<file path="src/rtl/inst_fetch_unit_if.sv">
// Fetch unit bus bundle: instruction-memory req/ack channel and decode valid/ready channel.
// The master modport is the fetch unit; the slave side is memory plus decode.
interface inst_fetch_unit_if;
  logic        mem_req_o;
  logic [31:0] mem_addr_o;
  logic        mem_ack_i;
  logic [31:0] mem_rdata_i;
  logic        inst_valid_o;
  logic [31:0] inst_o;
  logic [31:0] inst_pc_o;
  logic        inst_ready_i;

  modport master (
    output mem_req_o, mem_addr_o, inst_valid_o, inst_o, inst_pc_o,
    input  mem_ack_i, mem_rdata_i, inst_ready_i
  );

  modport slave (
    input  mem_req_o, mem_addr_o, inst_valid_o, inst_o, inst_pc_o,
    output mem_ack_i, mem_rdata_i, inst_ready_i
  );
endinterface

</file>
<file path="src/rtl/inst_fetch_unit.sv">
// Instruction fetch front end: owns the fetch PC, reads words over req/ack, queues them
// with their PCs and hands them to decode over valid/ready; redirects flush the queue.
module inst_fetch_unit #(
  parameter logic [31:0] RESET_PC = 32'h0000_0000,
  parameter int unsigned DEPTH    = 2
) (
  input  logic               clk_i,
  input  logic               rst_i,
  input  logic               start_i,
  input  logic               redirect_i,
  input  logic [31:0]        redirect_pc_i,
  inst_fetch_unit_if.master  bus
);

  localparam int unsigned PW = $clog2(DEPTH);
  localparam int unsigned CW = $clog2(DEPTH + 1);
  localparam logic [CW-1:0] FULL = CW'(DEPTH);

  typedef enum logic [1:0] {IDLE, FETCH, WAIT, DRAIN} state_e;

  state_e        state_q, state_d;
  logic [31:0]   fetch_pc_q, fetch_pc_d;
  logic [31:0]   drain_addr_q, drain_addr_d;
  logic [CW-1:0] count_q, count_d, count_nx;
  logic [PW-1:0] rd_ptr_q, rd_ptr_d;
  logic [PW-1:0] wr_ptr_q, wr_ptr_d;
  logic [31:0]   inst_mem_q [DEPTH];
  logic [31:0]   pc_mem_q   [DEPTH];

  logic        req;
  logic        push_ok, pop_ok;
  logic        flush, push, pop;
  logic        head_vld;
  logic [31:0] redir_pc;

  assign redir_pc = {redirect_pc_i[31:2], 2'b00};
  assign req      = (state_q == FETCH) || (state_q == DRAIN);
  assign push_ok  = (state_q == FETCH) && bus.mem_ack_i;
  assign head_vld = (count_q != '0);
  assign pop_ok   = head_vld && bus.inst_ready_i;
  assign count_nx = count_q + CW'(push_ok) - CW'(pop_ok);

  // A redirect outside IDLE discards whatever push or pop would happen this cycle.
  assign flush = redirect_i && (state_q != IDLE);
  assign push  = push_ok && !flush;
  assign pop   = pop_ok && !flush;

  always_comb begin
    state_d      = state_q;
    fetch_pc_d   = fetch_pc_q;
    drain_addr_d = drain_addr_q;
    case (state_q)
      IDLE: begin
        if (start_i) state_d = FETCH;
      end
      FETCH, WAIT: begin
        if (flush) begin
          fetch_pc_d = redir_pc;
          // An unanswered request must still be completed on the bus before refetching.
          if (req && !bus.mem_ack_i) begin
            state_d      = DRAIN;
            drain_addr_d = fetch_pc_q;
          end else begin
            state_d = FETCH;
          end
        end else begin
          if (push) fetch_pc_d = fetch_pc_q + 32'd4;
          state_d = (count_nx < FULL) ? FETCH : WAIT;
        end
      end
      DRAIN: begin
        if (flush) fetch_pc_d = redir_pc;
        if (bus.mem_ack_i) state_d = FETCH;
      end
      default: state_d = IDLE;
    endcase
  end

  always_comb begin
    count_d  = count_q;
    rd_ptr_d = rd_ptr_q;
    wr_ptr_d = wr_ptr_q;
    if (flush) begin
      count_d  = '0;
      rd_ptr_d = wr_ptr_q;
    end else begin
      count_d = count_nx;
      if (push) wr_ptr_d = wr_ptr_q + PW'(1);
      if (pop)  rd_ptr_d = rd_ptr_q + PW'(1);
    end
  end

  always_ff @(posedge clk_i) begin
    if (rst_i) begin
      state_q    <= IDLE;
      fetch_pc_q <= RESET_PC;
      count_q    <= '0;
      rd_ptr_q   <= '0;
      wr_ptr_q   <= '0;
    end else begin
      state_q    <= state_d;
      fetch_pc_q <= fetch_pc_d;
      count_q    <= count_d;
      rd_ptr_q   <= rd_ptr_d;
      wr_ptr_q   <= wr_ptr_d;
    end
  end

  // Storage is qualified by count_q, so it needs no reset.
  always_ff @(posedge clk_i) begin
    drain_addr_q <= drain_addr_d;
    if (push) begin
      inst_mem_q[wr_ptr_q] <= bus.mem_rdata_i;
      pc_mem_q[wr_ptr_q]   <= fetch_pc_q;
    end
  end

  assign bus.mem_req_o    = req;
  assign bus.mem_addr_o   = (state_q == DRAIN) ? drain_addr_q : fetch_pc_q;
  assign bus.inst_valid_o = head_vld;
  assign bus.inst_o       = head_vld ? inst_mem_q[rd_ptr_q] : '0;
  assign bus.inst_pc_o    = head_vld ? pc_mem_q[rd_ptr_q] : '0;

endmodule
</file>
<file path="src/flat_wrapper.sv">
// flat-port wrapper written by rule: the top's interface ports become plain ports
module inst_fetch_unit_flat 
#(
  parameter logic [31:0] RESET_PC = 32'h0000_0000,
  parameter int unsigned DEPTH    = 2
)
  (clk_i, rst_i, start_i, redirect_i, redirect_pc_i, bus_mem_req_o, bus_mem_addr_o, bus_inst_valid_o, bus_inst_o, bus_inst_pc_o, bus_mem_ack_i, bus_mem_rdata_i, bus_inst_ready_i);
  inst_fetch_unit_if bus_i ();
  input  logic clk_i;
  input  logic rst_i;
  input  logic start_i;
  input  logic redirect_i;
  input  logic [31:0] redirect_pc_i;
  output wire logic [$bits(bus_i.mem_req_o)-1:0] bus_mem_req_o;
  output wire logic [$bits(bus_i.mem_addr_o)-1:0] bus_mem_addr_o;
  output wire logic [$bits(bus_i.inst_valid_o)-1:0] bus_inst_valid_o;
  output wire logic [$bits(bus_i.inst_o)-1:0] bus_inst_o;
  output wire logic [$bits(bus_i.inst_pc_o)-1:0] bus_inst_pc_o;
  input wire logic [$bits(bus_i.mem_ack_i)-1:0] bus_mem_ack_i;
  input wire logic [$bits(bus_i.mem_rdata_i)-1:0] bus_mem_rdata_i;
  input wire logic [$bits(bus_i.inst_ready_i)-1:0] bus_inst_ready_i;
  assign bus_mem_req_o = bus_i.mem_req_o;
  assign bus_mem_addr_o = bus_i.mem_addr_o;
  assign bus_inst_valid_o = bus_i.inst_valid_o;
  assign bus_inst_o = bus_i.inst_o;
  assign bus_inst_pc_o = bus_i.inst_pc_o;
  assign bus_i.mem_ack_i = bus_mem_ack_i;
  assign bus_i.mem_rdata_i = bus_mem_rdata_i;
  assign bus_i.inst_ready_i = bus_inst_ready_i;
  inst_fetch_unit #(.RESET_PC(RESET_PC), .DEPTH(DEPTH)) u_core (.clk_i(clk_i), .rst_i(rst_i), .start_i(start_i), .redirect_i(redirect_i), .redirect_pc_i(redirect_pc_i), .bus(bus_i));
endmodule
</file>
<file path="config.mk">
export PLATFORM = asap7
export DESIGN_NAME = inst_fetch_unit_flat
export DESIGN_NICKNAME = d
export VERILOG_FILES = /design/src/rtl/inst_fetch_unit_if.sv /design/src/rtl/inst_fetch_unit.sv /design/src/flat_wrapper.sv
export SDC_FILE = /design/constraint.sdc
export NUM_CORES = 1
export LEC_CHECK = 0
export BUFFER_PORTS_ARGS = -buffer_cell BUFx2_ASAP7_75t_R
export CORE_UTILIZATION = 55
export CORNER = BC
export DETAILED_ROUTE_END_ITERATION = 10
export PLACE_DENSITY = 0.88
export SYNTH_ARGS = -nofsm -noshare
export SYNTH_HDL_FRONTEND = slang
export SYNTH_SLANG_ARGS = --single-unit
</file>
<file path="constraint.sdc">
# times in ps, capacitances in fF
create_clock -name clk_i -period 510 [get_ports clk_i]
set_input_delay 102 -clock clk_i [delete_from_list [all_inputs] [get_ports clk_i]]
set_output_delay 102 -clock clk_i [all_outputs]
set_load 0.5 [all_outputs]
</file>
==> metrics.md, run 1 <==
| Metric | Value |
|---|---|
| Die area | `317 µm²` |
| Worst min-delay path class | `reg2reg` |
| Fmax | `2430 MHz` |
| Chip Height | `17.8 µm` |
| Crit path required time | `408 ps` |
| Final hold violation count | `0` |
| Core area | `247 µm²` |
| Final nets | `1257` |
| # port buffers | `161` |
| Drt initial violations | `278` |
| CTS tree | `done` |
| Ys async rst share | `0` |
| Post-DRT Antenna Nets | `0` |
| Main synth FF type | `DFFHQNx1` |
| Yosys Warn Count | `1` |
| Placer Congestion | `0.557` |
| Setup TNS | `0 ps` |
| Root Driver | `BUFx4` |
| I/O pins | `168` |
| Post-detail-place hpwl | `1950 µm` |
| VDD IR max | `3430 µV` |
| Relative slew slack | `0.312` |
| Total GRT Usage | `0.105` |
| DRC violations left | `0` |
| R2r setup slk | `189 ps` |
| Crit Path Class | `reg2out` |
| M2 WL | `1070 µm` |
| Highest Signal Layer | `M5` |
| Period utilisation layout | `0.809` |
| CTS H-tree depth | `4` |
| Int Pwr | `0.00122 W` |
| WL/cell | `2.10 µm` |
| Routed WL | `2760 µm` |
| Post-CTS sizing | `0` |
| Clock transition at the registers of the reported paths | `14 ps` |
| Count leader, synth | `DFFHQNx1` |
| Layout area overhead | `10.3%` |
| Reg power frac | `0.510` |
| P_leak | `98.3 nW` |
| Wire length on M3 | `1330 µm` |
| Slew Limit Fails | `0` |
| Syn Inst Count | `1095` |
| Worst setup EP type | `primary output` |
| Yosys reg bits | `191` |
| First-pass DRT Iterations | `4` |
| RR Startpoint | `u_core.state_q[1]$_SDFFE_PP0P_` |
| # fillers | `1266` |
| # diodes | `0` |
| Yosys top cell by area | `DFFHQNx1` |
| CP max-delay cell | `INVx1` |
| Worst EP arrival | `310 ps` |
| GRT overflow | `0` |
| Largest fanout on the critical path | `50` |
| Vias in the first global route | `8727` |
| Skew final | `4.90 ps` |
| Vias/cell | `7.42` |
| Final setup viols | `0` |
| Rows | `58` |
| Reg2Reg Capture Point | `u_core.inst_mem_q[0][14]$_DFFE_PP_` |
| Outcome | `complete, no violations` |
| Max_cap viols | `0` |
| Min Tclk post-route | `412 ps` |
| Hold path cells | `1` |
| Hold Path Sink | `u_core.drain_addr_q[26]$_DFFE_PP_` |
| Netlist cell types | `33` |
| Power share of the clock group | `0.292` |
| Clock Latency Late Sink | `64 ps` |
| Clock buffer depth | `2` |
| Via count | `9747` |
| Die Wd | `17.8 µm` |
| Average size of a mapped cell | `0.125 µm²` |
| Register area share after synthesis | `0.406` |
| Sw Ratio | `0.264` |
| Comb power frac | `0.198` |
| Setup repair bufs after CTS | `0` |
| Share of layout cells above drive strength 1 | `0.394` |
| CP Cell Sequence | `AND2x2, INVx1, OA211x2, BUFx2` |
| Mapped Area | `137 µm²` |
| Most frequent cells after synthesis | `DFFHQNx1 (191), NAND2x1 (137), INVx1 (94)` |
| Synth top area cells | `DFFHQNx1 (41%), NAND2x1 (8.7%), OA21x2 (6.9%)` |
| Initial Util | `0.556` |
| Post-synth top area share | `0.406` |
| Worst Max-Slew Pin Slew | `220 ps` |
| Reg area | `55.7 µm²` |
| Worst hold start | `u_core.drain_addr_q[26]$_DFFE_PP_` |
| TritonCTS buffer count | `17` |
| CP max stage delay | `72 ps` |
| Unrepaired setup endpoints after global routing | `no` |
| Sw Pwr | `0.000437 W` |
| Pwr dens | `10900 nW/µm²` |
| Clk sink count | `191` |
| Hold buffer count at cts | `0` |
| Maximum number of pins on one net before global-route repair | `59` |
| Multi-input gate area | `70.0 µm²` |
| M4 wire length | `301 µm` |
| Final Util | `0.614` |
| Global-route wire length before repair | `4380 µm` |
| Worst Reg-to-Reg Cells | `6` |
| CP startpoint kind | `flip-flop` |
per-stage QoR:
| step | setup slack (ps) | power (W) | std cells | cell area [µm²] | hold WS [ps] |
|---|---|---|---|---|---|
| 6_report | 97.7 | 0.00166 | 1314 | 152 | 35.6 |
| 5_1_grt | 80.9 | 0.00170 | 1314 | 152 | 36.6 |
| 4_1_cts | 95.0 | 0.00166 | 1314 | 152 | 36.0 |
| 3_5_place_dp | 142 | 0.00119 | 1284 | 146 | 35.7 |
| 3_3_place_gp | 142 | 0.00118 | 1284 | 146 | 35.3 |
| 2_1_floorplan | 251 | 0.00113 | 1098 | 137 | 34.6 |
layout make-up:
type,instances,area share
multi-input combinational,709,0.462
timing repair buffer,170,0.0846
sequential,191,0.368
tie,4,0.00115
clock inverter,6,0.00346
inverter,94,0.0271
tap,116,0.0223
clock buffer,24,0.0320
routing by layer:
layer	track usage	vias up
M1	-	3867
M2	0.258	5184
M3	0.202	610
M4	0.0285	86
M5	0.0234	0
M6	0	0
M7	0	-
cell families (layout without fill, tap and decap cells):
| kind of cell | after synthesis | in the layout | share of synthesized area |
|---|---|---|---|
| AOI/OAI and AO/OA | 347 | 347 | 0.272 |
| buffers and inverters | 194 | 294 | 0.0856 |
| DFF | 191 | 191 | 0.406 |
| other | 1 | 4 | 0.000318 |
| and+or+nand+nor | 362 | 362 | 0.237 |
power groups by stage:
stage / clock network (W) / logic, W / registers, W
after global routing: 0.000502 / 0.000345 / 0.000852
after detailed placement: 0 / 0.000326 / 0.000864
final: 0.000484 / 0.000328 / 0.000846
after global placement: 0 / 0.000321 / 0.000862
after floorplan: 0 / 0.000288 / 0.000846
after CTS: 0.000487 / 0.000328 / 0.000847
worst max-delay path by stage:
stage	startpoint	to	cells after the start
6_report	u_core.count_q[0]$_SDFF_PP0_	bus_inst_o[4]	4
5_1_grt	u_core.count_q[0]$_SDFF_PP0_	bus_inst_pc_o[20]	5
4_1_cts	u_core.count_q[0]$_SDFF_PP0_	bus_inst_pc_o[29]	5
3_5_place_dp	bus_mem_ack_i	u_core.inst_mem_q[1][24]$_DFFE_PP_	7
3_3_place_gp	bus_mem_ack_i	u_core.inst_mem_q[1][10]$_DFFE_PP_	7
2_1_floorplan	bus_mem_ack_i	u_core.pc_mem_q[1][10]$_DFFE_PP_	7
sequential cells by signal (all words and copies together) (netlist names), named ones only:
name,cells
u_core.drain_addr_q,30
u_core.count_q,2
u_core.inst_mem_q,64
u_core.fetch_pc_q,30
u_core.pc_mem_q,60
u_core.wr_ptr_q,1
u_core.state_q,2
u_core.rd_ptr_q,1
critical path: cells and delay by family, from the launching register on:
kind	cells	cell delay, ps
AO/OA/AOI/OAI	1	68
flip-flops	1	48
buffers and inverters	2	88
AND/OR/NAND/NOR	1	23
placed cells by master, fill, tap and decap left out, drive strengths merged, types with 9 or more instances in the layout:
cell / n
INV: 100
BUF: 194
NAND2: 137
AOI21: 54
OR4: 11
DFFHQN: 191
AO32: 14
OA211: 74
AO21: 88
NOR2: 51
AND2: 87
OA21: 93
OR2: 9
AND3: 9
OR3: 40
Power figures use the tool's default switching activity.
==> run 2: changes to the inputs <==
- CORE_UTILIZATION: 55 -> 52
- PLACE_DENSITY: 0.88 -> 0.87
- clock period: 510 -> 350 ps (I/O delays scaled with it)
==> run 2 against run 1 <==
  * Clock-buffer cell count increased by 2
  * Cell count increased by 1.3%
  * Critical path depth grew 1
  * Global-route usage shrank 0.33 points
  * Via count grew 2.1%
  * First-iteration DRC count rose by 19%
  * Cell area increased by 1.7%
  * Largest power group unchanged
==> metrics.md, run 2 (synthesized netlist as in run 1, its figures left out) <==
| Metric | Value |
|---|---|
| Outcome | `complete, no violations` |
| Initial Util | `0.532 (-0.0240)` |
| Max_cap viols | `0 (unchanged)` |
| R2r setup slk | `80 ps (-109 ps)` |
| RR Startpoint | `u_core.state_q[1]$_SDFFE_PP0P_` |
| Worst Max-Slew Pin Slew | `141 ps (-79.6 ps)` |
| Global-route wire length before repair | `4480 µm (+2.4%)` |
| Worst min-delay path class | `in2reg` |
| Worst Reg-to-Reg Cells | `6 (unchanged)` |
| Maximum number of pins on one net before global-route repair | `64 (+8.5%)` |
| Via count | `9948 (+2.1%)` |
| Die Wd | `18.3 µm (+2.5%)` |
| DRC violations left | `0 (unchanged)` |
| CP max-delay cell | `DFFHQNx1` |
| Most flop-heavy register | `u_core.inst_mem_q` |
| Buf/Inv on CP | `3 (+1)` |
| Chip Height | `18.3 µm (+2.5%)` |
| Final Cell Area | `154 µm² (+1.7%)` |
| Final setup viols | `0 (unchanged)` |
| CP max stage delay | `49 ps (-23 ps)` |
| Worst setup EP type | `primary output` |
| # port buffers | `161 (unchanged)` |
| Core area | `258 µm² (+4.5%)` |
| TritonCTS buffer count | `17 (unchanged)` |
| I/O pins | `168 (unchanged)` |
| Routed WL | `2850 µm (+3.0%)` |
| Delay-heaviest family, CP | `flip-flops` |
| CP startpoint kind | `flip-flop` |
| Vias/cell | `7.47 (+0.76%)` |
| Layout area overhead | `12.2%` |
| Clock buffer depth | `2 (unchanged)` |
| Reg power frac | `0.491 (-0.019)` |
| Post-DRT Antenna Nets | `0 (unchanged)` |
| Skew final | `4.92 ps (+0.0153 ps)` |
| Post-CTS sizing | `0 (unchanged)` |
| Root Driver | `BUFx4` |
| Period utilisation layout | `0.910` |
| Total GRT Usage | `0.101 (-0.00333)` |
| Sw Ratio | `0.259 (-0.00460)` |
| Post-detail-place hpwl | `2030 µm (+4.1%)` |
| CTS H-tree depth | `4 (unchanged)` |
| Share of layout cells above drive strength 1 | `0.401 (+0.00749)` |
| Int Pwr | `0.00186 W (+52%)` |
| Slew Limit Fails | `0 (unchanged)` |
| Cell Area, Placed | `148 µm² (+1.1%)` |
| Vias in the first global route | `8975 (+2.8%)` |
| Hold buffer count at cts | `0 (unchanged)` |
| CTS tree | `done` |
| P_leak | `102 nW (+3.3%)` |
| VDD IR max | `6620 µV (+93%)` |
| Sw Pwr | `0.000650 W (+49%)` |
| First-pass DRT Iterations | `4 (unchanged)` |
| Rows | `59 (+1.7%)` |
| Relative slew slack | `0.560 (+0.249)` |
| Crit Path Class | `reg2out` |
| Pwr dens | `16300 nW/µm² (+49%)` |
| Die area | `333 µm² (+5.1%)` |
| # diodes | `0 (unchanged)` |
| Wire length on M3 | `1340 µm (+1.3%)` |
| Levels on crit path | `5 (+1)` |
| WL/cell | `2.14 µm (+1.7%)` |
| Placer Congestion | `0.541 (-2.8%)` |
| Fmax | `3140 MHz` |
| Clock Latency Late Sink | `64 ps (about the same)` |
| Commonest non-fill, non-tap cell in the layout | `DFFHQNx1` |
| Setup repair bufs after CTS | `0 (unchanged)` |
| Most frequent cells in the layout | `DFFHQNx1 (190), BUFx2 (161), NAND2x1 (137), INVx1 (94), OA21x2 (93)` |
| Unrepaired setup endpoints after global routing | `no` |
| Max reg flops | `64 (unchanged)` |
| Layout Cells excl Fill | `1331 (+1.3%)` |
| Reg2Reg Capture Point | `u_core.fetch_pc_q[27]$_SDFFE_PP0P_` |
| Clock transition at the registers of the reported paths | `15 ps (about the same)` |
| Setup TNS | `0 ps (unchanged)` |
| Inst Count DP | `1299 (+1.2%)` |
| GRT overflow | `0 (unchanged)` |
| Final nets | `1270 (+1.0%)` |
| Comb power frac | `0.193 (-0.005)` |
| Worst EP arrival | `249 ps (-62 ps)` |
| CP Launch Point | `u_core.count_q[0]$_SDFF_PP0_` |
| CP Cell Sequence | `AND2x2, INVx1, BUFx6f, OA211x2, BUFx2` |
| Crit path required time | `280 ps (-128 ps)` |
| M4 wire length | `339 µm (+13%)` |
| Largest fanout on the critical path | `63 (+26%)` |
| Regs by FF count | `u_core.inst_mem_q: 64 flops, u_core.pc_mem_q: 60 flops` |
| Clk sink count | `191 (unchanged)` |
| M2 WL | `1100 µm (+2.7%)` |
| Power share of the clock group | `0.316 (+0.024)` |
| End point of the critical path | `bus_inst_o[1]` |
| Final hold violation count | `0 (unchanged)` |
| Final Util | `0.597 (-0.0166)` |
| Drt initial violations | `330 (+19%)` |
| Min Tclk post-route | `319 ps` |
-- run 2: worst min-delay path by stage --
stage,slack [ps],end,cells after the start,from
finish,20,u_core.inst_mem_q[0][10]$_DFFE_PP_,2,bus_mem_rdata_i[10]
global route,17,u_core.inst_mem_q[0][28]$_DFFE_PP_,2,bus_mem_rdata_i[28]
CTS,19,u_core.inst_mem_q[0][4]$_DFFE_PP_,2,bus_mem_rdata_i[4]
detailed placement,36,u_core.drain_addr_q[14]$_DFFE_PP_,1,u_core.drain_addr_q[14]$_DFFE_PP_
global placement,35,u_core.drain_addr_q[13]$_DFFE_PP_,1,u_core.drain_addr_q[13]$_DFFE_PP_
floorplan,35,u_core.drain_addr_q[5]$_DFFE_PP_,1,u_core.drain_addr_q[5]$_DFFE_PP_
-- run 2: area by class of cell --
type                    count  area [µm²]
well taps                 118        3.44
tie cells                   4       0.175
clock buffers              26        5.73
multi-input cells         709        70.0
flip-flops and latches    191        55.7
inverters                  94        4.11
clock inverters             6       0.598
fillers                  1312         104
repair buffers            183        14.4
-- run 2: metrics by stage --
| step | power (W) | hold slack (ps) | worst slack [ps] |
|---|---|---|---|
| after floorplan | 0.00165 | 34.6 | 123 |
| after global placement | 0.00173 | 35.3 | 70.6 |
| after detailed placement | 0.00174 | 35.8 | 70.0 |
| after CTS | 0.00251 | 19.4 | 37.9 |
| after global routing | 0.00257 | 16.6 | 24.8 |
| final | 0.00251 | 20.2 | 31.4 |
-- run 2: power groups by stage --
| stage | registers [W] | clock network, W | logic, W |
|---|---|---|---|
| global placement | 0.00125 | 0 | 0.000474 |
| detailed placement | 0.00126 | 0 | 0.000481 |
| finish | 0.00123 | 0.000793 | 0.000484 |
| floorplan | 0.00123 | 0 | 0.000420 |
| global route | 0.00124 | 0.000819 | 0.000509 |
| CTS | 0.00123 | 0.000796 | 0.000484 |
-- run 2: metal layers --
metal,global-route usage,part of all wire,up-vias
M6,0,0,0
M1,-,-,3895
M2,0.247,0.39,5294
M3,0.196,0.47,674
M5,0.0214,0.022,0
M4,0.0300,0.12,85
M7,0,0,-
==> run 3: changes to the inputs <==
- CORE_UTILIZATION: 52 -> 45
- PLACE_DENSITY: 0.87 -> 0.79
==> run 3 against run 2 <==
  * Cell area is 0.55% higher
  * Critical path depth stayed put
  * Register-to-register slack better by 9 ps
  * Sequential share of layout area down 0.20 points
  * Clock skew increased by 0.56 ps
  * Flip-flop and latch count stayed put
  * Critical endpoint is now bus_inst_o[18]
  * Setup slack worse by 8.4 ps
  * Global-route usage fell by 1.0 points
  * Clock power is 4.8% higher
  * Clock-buffer cell count up 1
  * Sequential power barely moved
  * Combinational power hardly changed
==> metrics.md, run 3 (synthesized netlist as in run 1, its figures left out) <==
| Metric | Value |
|---|---|
| Outcome | `complete, no violations` |
| Die Wd | `19.5 µm (+6.7%)` |
| Global-route wire length before repair | `4520 µm (+0.76%)` |
| Clock Latency Late Sink | `65 ps (about the same)` |
| Final Util | `0.514 (-0.0830)` |
| Largest fanout on the critical path | `46 (-27%)` |
| Crit Path Class | `reg2out` |
| P_leak | `102 nW (+0.42%)` |
| Post-DRT Antenna Nets | `0 (unchanged)` |
| Regs by FF count | `u_core.inst_mem_q: 64 flops, u_core.pc_mem_q: 60 flops` |
| Rows | `64 (+8.5%)` |
| Final nets | `1268 (-0.16%)` |
| Reg area | `55.7 µm² (unchanged)` |
| Worst setup EP type | `primary output` |
| CP Cell Sequence | `AND2x2, INVx2, BUFx6f, OA211x2, BUFx2` |
| First-pass DRT Iterations | `4 (unchanged)` |
| Period utilisation layout | `0.934 (+0.0240)` |
| I/O pins | `168 (unchanged)` |
| TritonCTS buffer count | `17 (unchanged)` |
| Skew final | `5.48 ps (+0.559 ps)` |
| Post-detail-place hpwl | `2060 µm (+1.3%)` |
| Min Tclk post-route | `327 ps (+8.40 ps)` |
| # fillers | `1537 (+17%)` |
| CP max-delay cell | `DFFHQNx1` |
| Via count | `9828 (-1.2%)` |
| VDD IR max | `4590 µV (-31%)` |
| Worst EP arrival | `257 ps (+8 ps)` |
| Initial Util | `0.456 (-0.0765)` |
| Max reg flops | `64 (unchanged)` |
| WL/cell | `2.16 µm (+1.0%)` |
| Setup TNS | `0 ps (unchanged)` |
| CTS tree | `done` |
| Worst min-delay path class | `in2reg` |
| GR Util M3 | `0.173 (-0.0235)` |
| Worst Max-Slew Pin Slew | `135 ps (-5.32 ps)` |
| Placer Congestion | `0.535 (-1.2%)` |
| Setup repair bufs after CTS | `0 (unchanged)` |
| Unrepaired setup endpoints after global routing | `no` |
| Chip Height | `19.5 µm (+6.7%)` |
| Vias/cell | `7.34 (-1.8%)` |
| Clock transition at the registers of the reported paths | `16 ps (about the same)` |
| CTS H-tree depth | `4 (unchanged)` |
| GRT overflow | `0 (unchanged)` |
| Vias in the first global route | `8883 (-1.0%)` |
| Hold buffer count at cts | `0 (unchanged)` |
| DRC violations left | `0 (unchanged)` |
| # diodes | `0 (unchanged)` |
| Routed WL | `2890 µm (+1.7%)` |
| Max_cap viols | `0 (unchanged)` |
| Drt initial violations | `251 (-24%)` |
| # port buffers | `161 (unchanged)` |
| Relative slew slack | `0.577 (+0.0166)` |
| Die area | `379 µm² (+14%)` |
| GR Util M2 | `0.224 (-0.0224)` |
| Maximum number of pins on one net before global-route repair | `125 (+95%)` |
| Multi-input gate area | `70.0 µm² (unchanged)` |
| Root Driver | `BUFx4` |
| Slew Limit Fails | `0 (unchanged)` |
| Crit path required time | `280 ps (about the same)` |
| CP startpoint kind | `flip-flop` |
| Fmax | `3060 MHz (-2.6%)` |
| Clk sink count | `191 (unchanged)` |
| Most flop-heavy register | `u_core.inst_mem_q` |
| CP max stage delay | `49 ps (about the same)` |
| Final setup viols | `0 (unchanged)` |
| Total GRT Usage | `0.0913 (-0.0100)` |
| Final hold violation count | `0 (unchanged)` |
| Most frequent cells in the layout | `DFFHQNx1 (190), BUFx2 (163), NAND2x1 (137), INVx1 (93), OA21x2 (93)` |
| Pwr dens | `16400 nW/µm² (+0.93%)` |
| Commonest non-fill, non-tap cell in the layout | `DFFHQNx1` |
| M4 Usage GRT | `0.0310 (+0.00108)` |
| Layout area overhead | `12.8%` |
| Clock buffer depth | `2 (unchanged)` |
| Core area | `301 µm² (+17%)` |
| Share of layout cells above drive strength 1 | `0.401 (about the same)` |
| Layer with the highest usage | `M2` |
==> run 3: through the flow <==
step	total power [W]	cell area, µm²	instances	hold slack, ps	setup WS [ps]
floorplan	0.00165	137	1098	34.6	123
global placement	0.00173	148	1307	35.4	76.1
detailed placement	0.00174	148	1307	35.8	74.6
CTS	0.00255	155	1339	18.5	10.2
global route	0.00261	155	1339	14.4	16.1
finish	0.00254	155	1339	18.4	23.0
==> run 3: timing repair <==
| action | in CTS | in global routing |
|---|---|---|
| endpoints found under the setup margin | 0 | 30 |
| hold endpoints to repair | 0 | 0 |
| resized for setup | 0 | 1 |
==> run 3: routing by layer <==
| layer | wire (µm) | vias to the layer above | share of wire |
|---|---|---|---|
| M7 | 0 | - | 0 |
| M6 | 0 | 0 | 0 |
| M5 | 61 | 0 | 0.021 |
| M4 | 347 | 79 | 0.12 |
| M3 | 1340 | 608 | 0.46 |
| M2 | 1150 | 5250 | 0.40 |
| M1 | - | 3891 | - |
==> run 3: path summary, 6_finish.rpt <==
| kind | start | endpoint | slack [ps] | cells past startpoint |
|---|---|---|---|---|
| worst min-delay path | bus_mem_rdata_i[3] | u_core.inst_mem_q[0][3]$_DFFE_PP_ | 18 | 2 |
| worst max register to register | u_core.state_q[1]$_SDFFE_PP0P_ | u_core.fetch_pc_q[22]$_SDFFE_PP0P_ | 89 | 7 |
| worst max-delay path | u_core.count_q[0]$_SDFF_PP0_ | bus_inst_o[18] | 23 | 5 |
| worst min register to register | u_core.drain_addr_q[18]$_DFFE_PP_ | u_core.drain_addr_q[18]$_DFFE_PP_ | 36 | 1 |
==> run 3: power by group <==
| group | switching (W) | internal, W | total [W] |
|---|---|---|---|
| logic | 0.000207 | 0.000279 | 0.000486 |
| clock network | 0.000327 | 0.000504 | 0.000831 |
| registers | 0.000122 | 0.00110 | 0.00123 |
==> run 3: worst max-delay path, delay by kind of cell, from the launching register on <==
family | cells | cell delay, ps
AO/OA/AOI/OAI | 1 | 40
AND/OR/NAND/NOR | 1 | 24
buffers and inverters | 3 | 60
flip-flops | 1 | 49
==> run 3: final cells by class <==
| class | instances | share of cell area |
|---|---|---|
| Tap cell | 128 | 0.0241 |
| Timing Repair Buffer | 181 | 0.0931 |
| Inverter | 94 | 0.0266 |
| Clock buffer | 27 | 0.0392 |
| Sequential cell | 191 | 0.360 |
| Clock inverter | 5 | 0.00470 |
| Tie cell | 4 | 0.00113 |
| Multi-Input combinational cell | 709 | 0.452 |
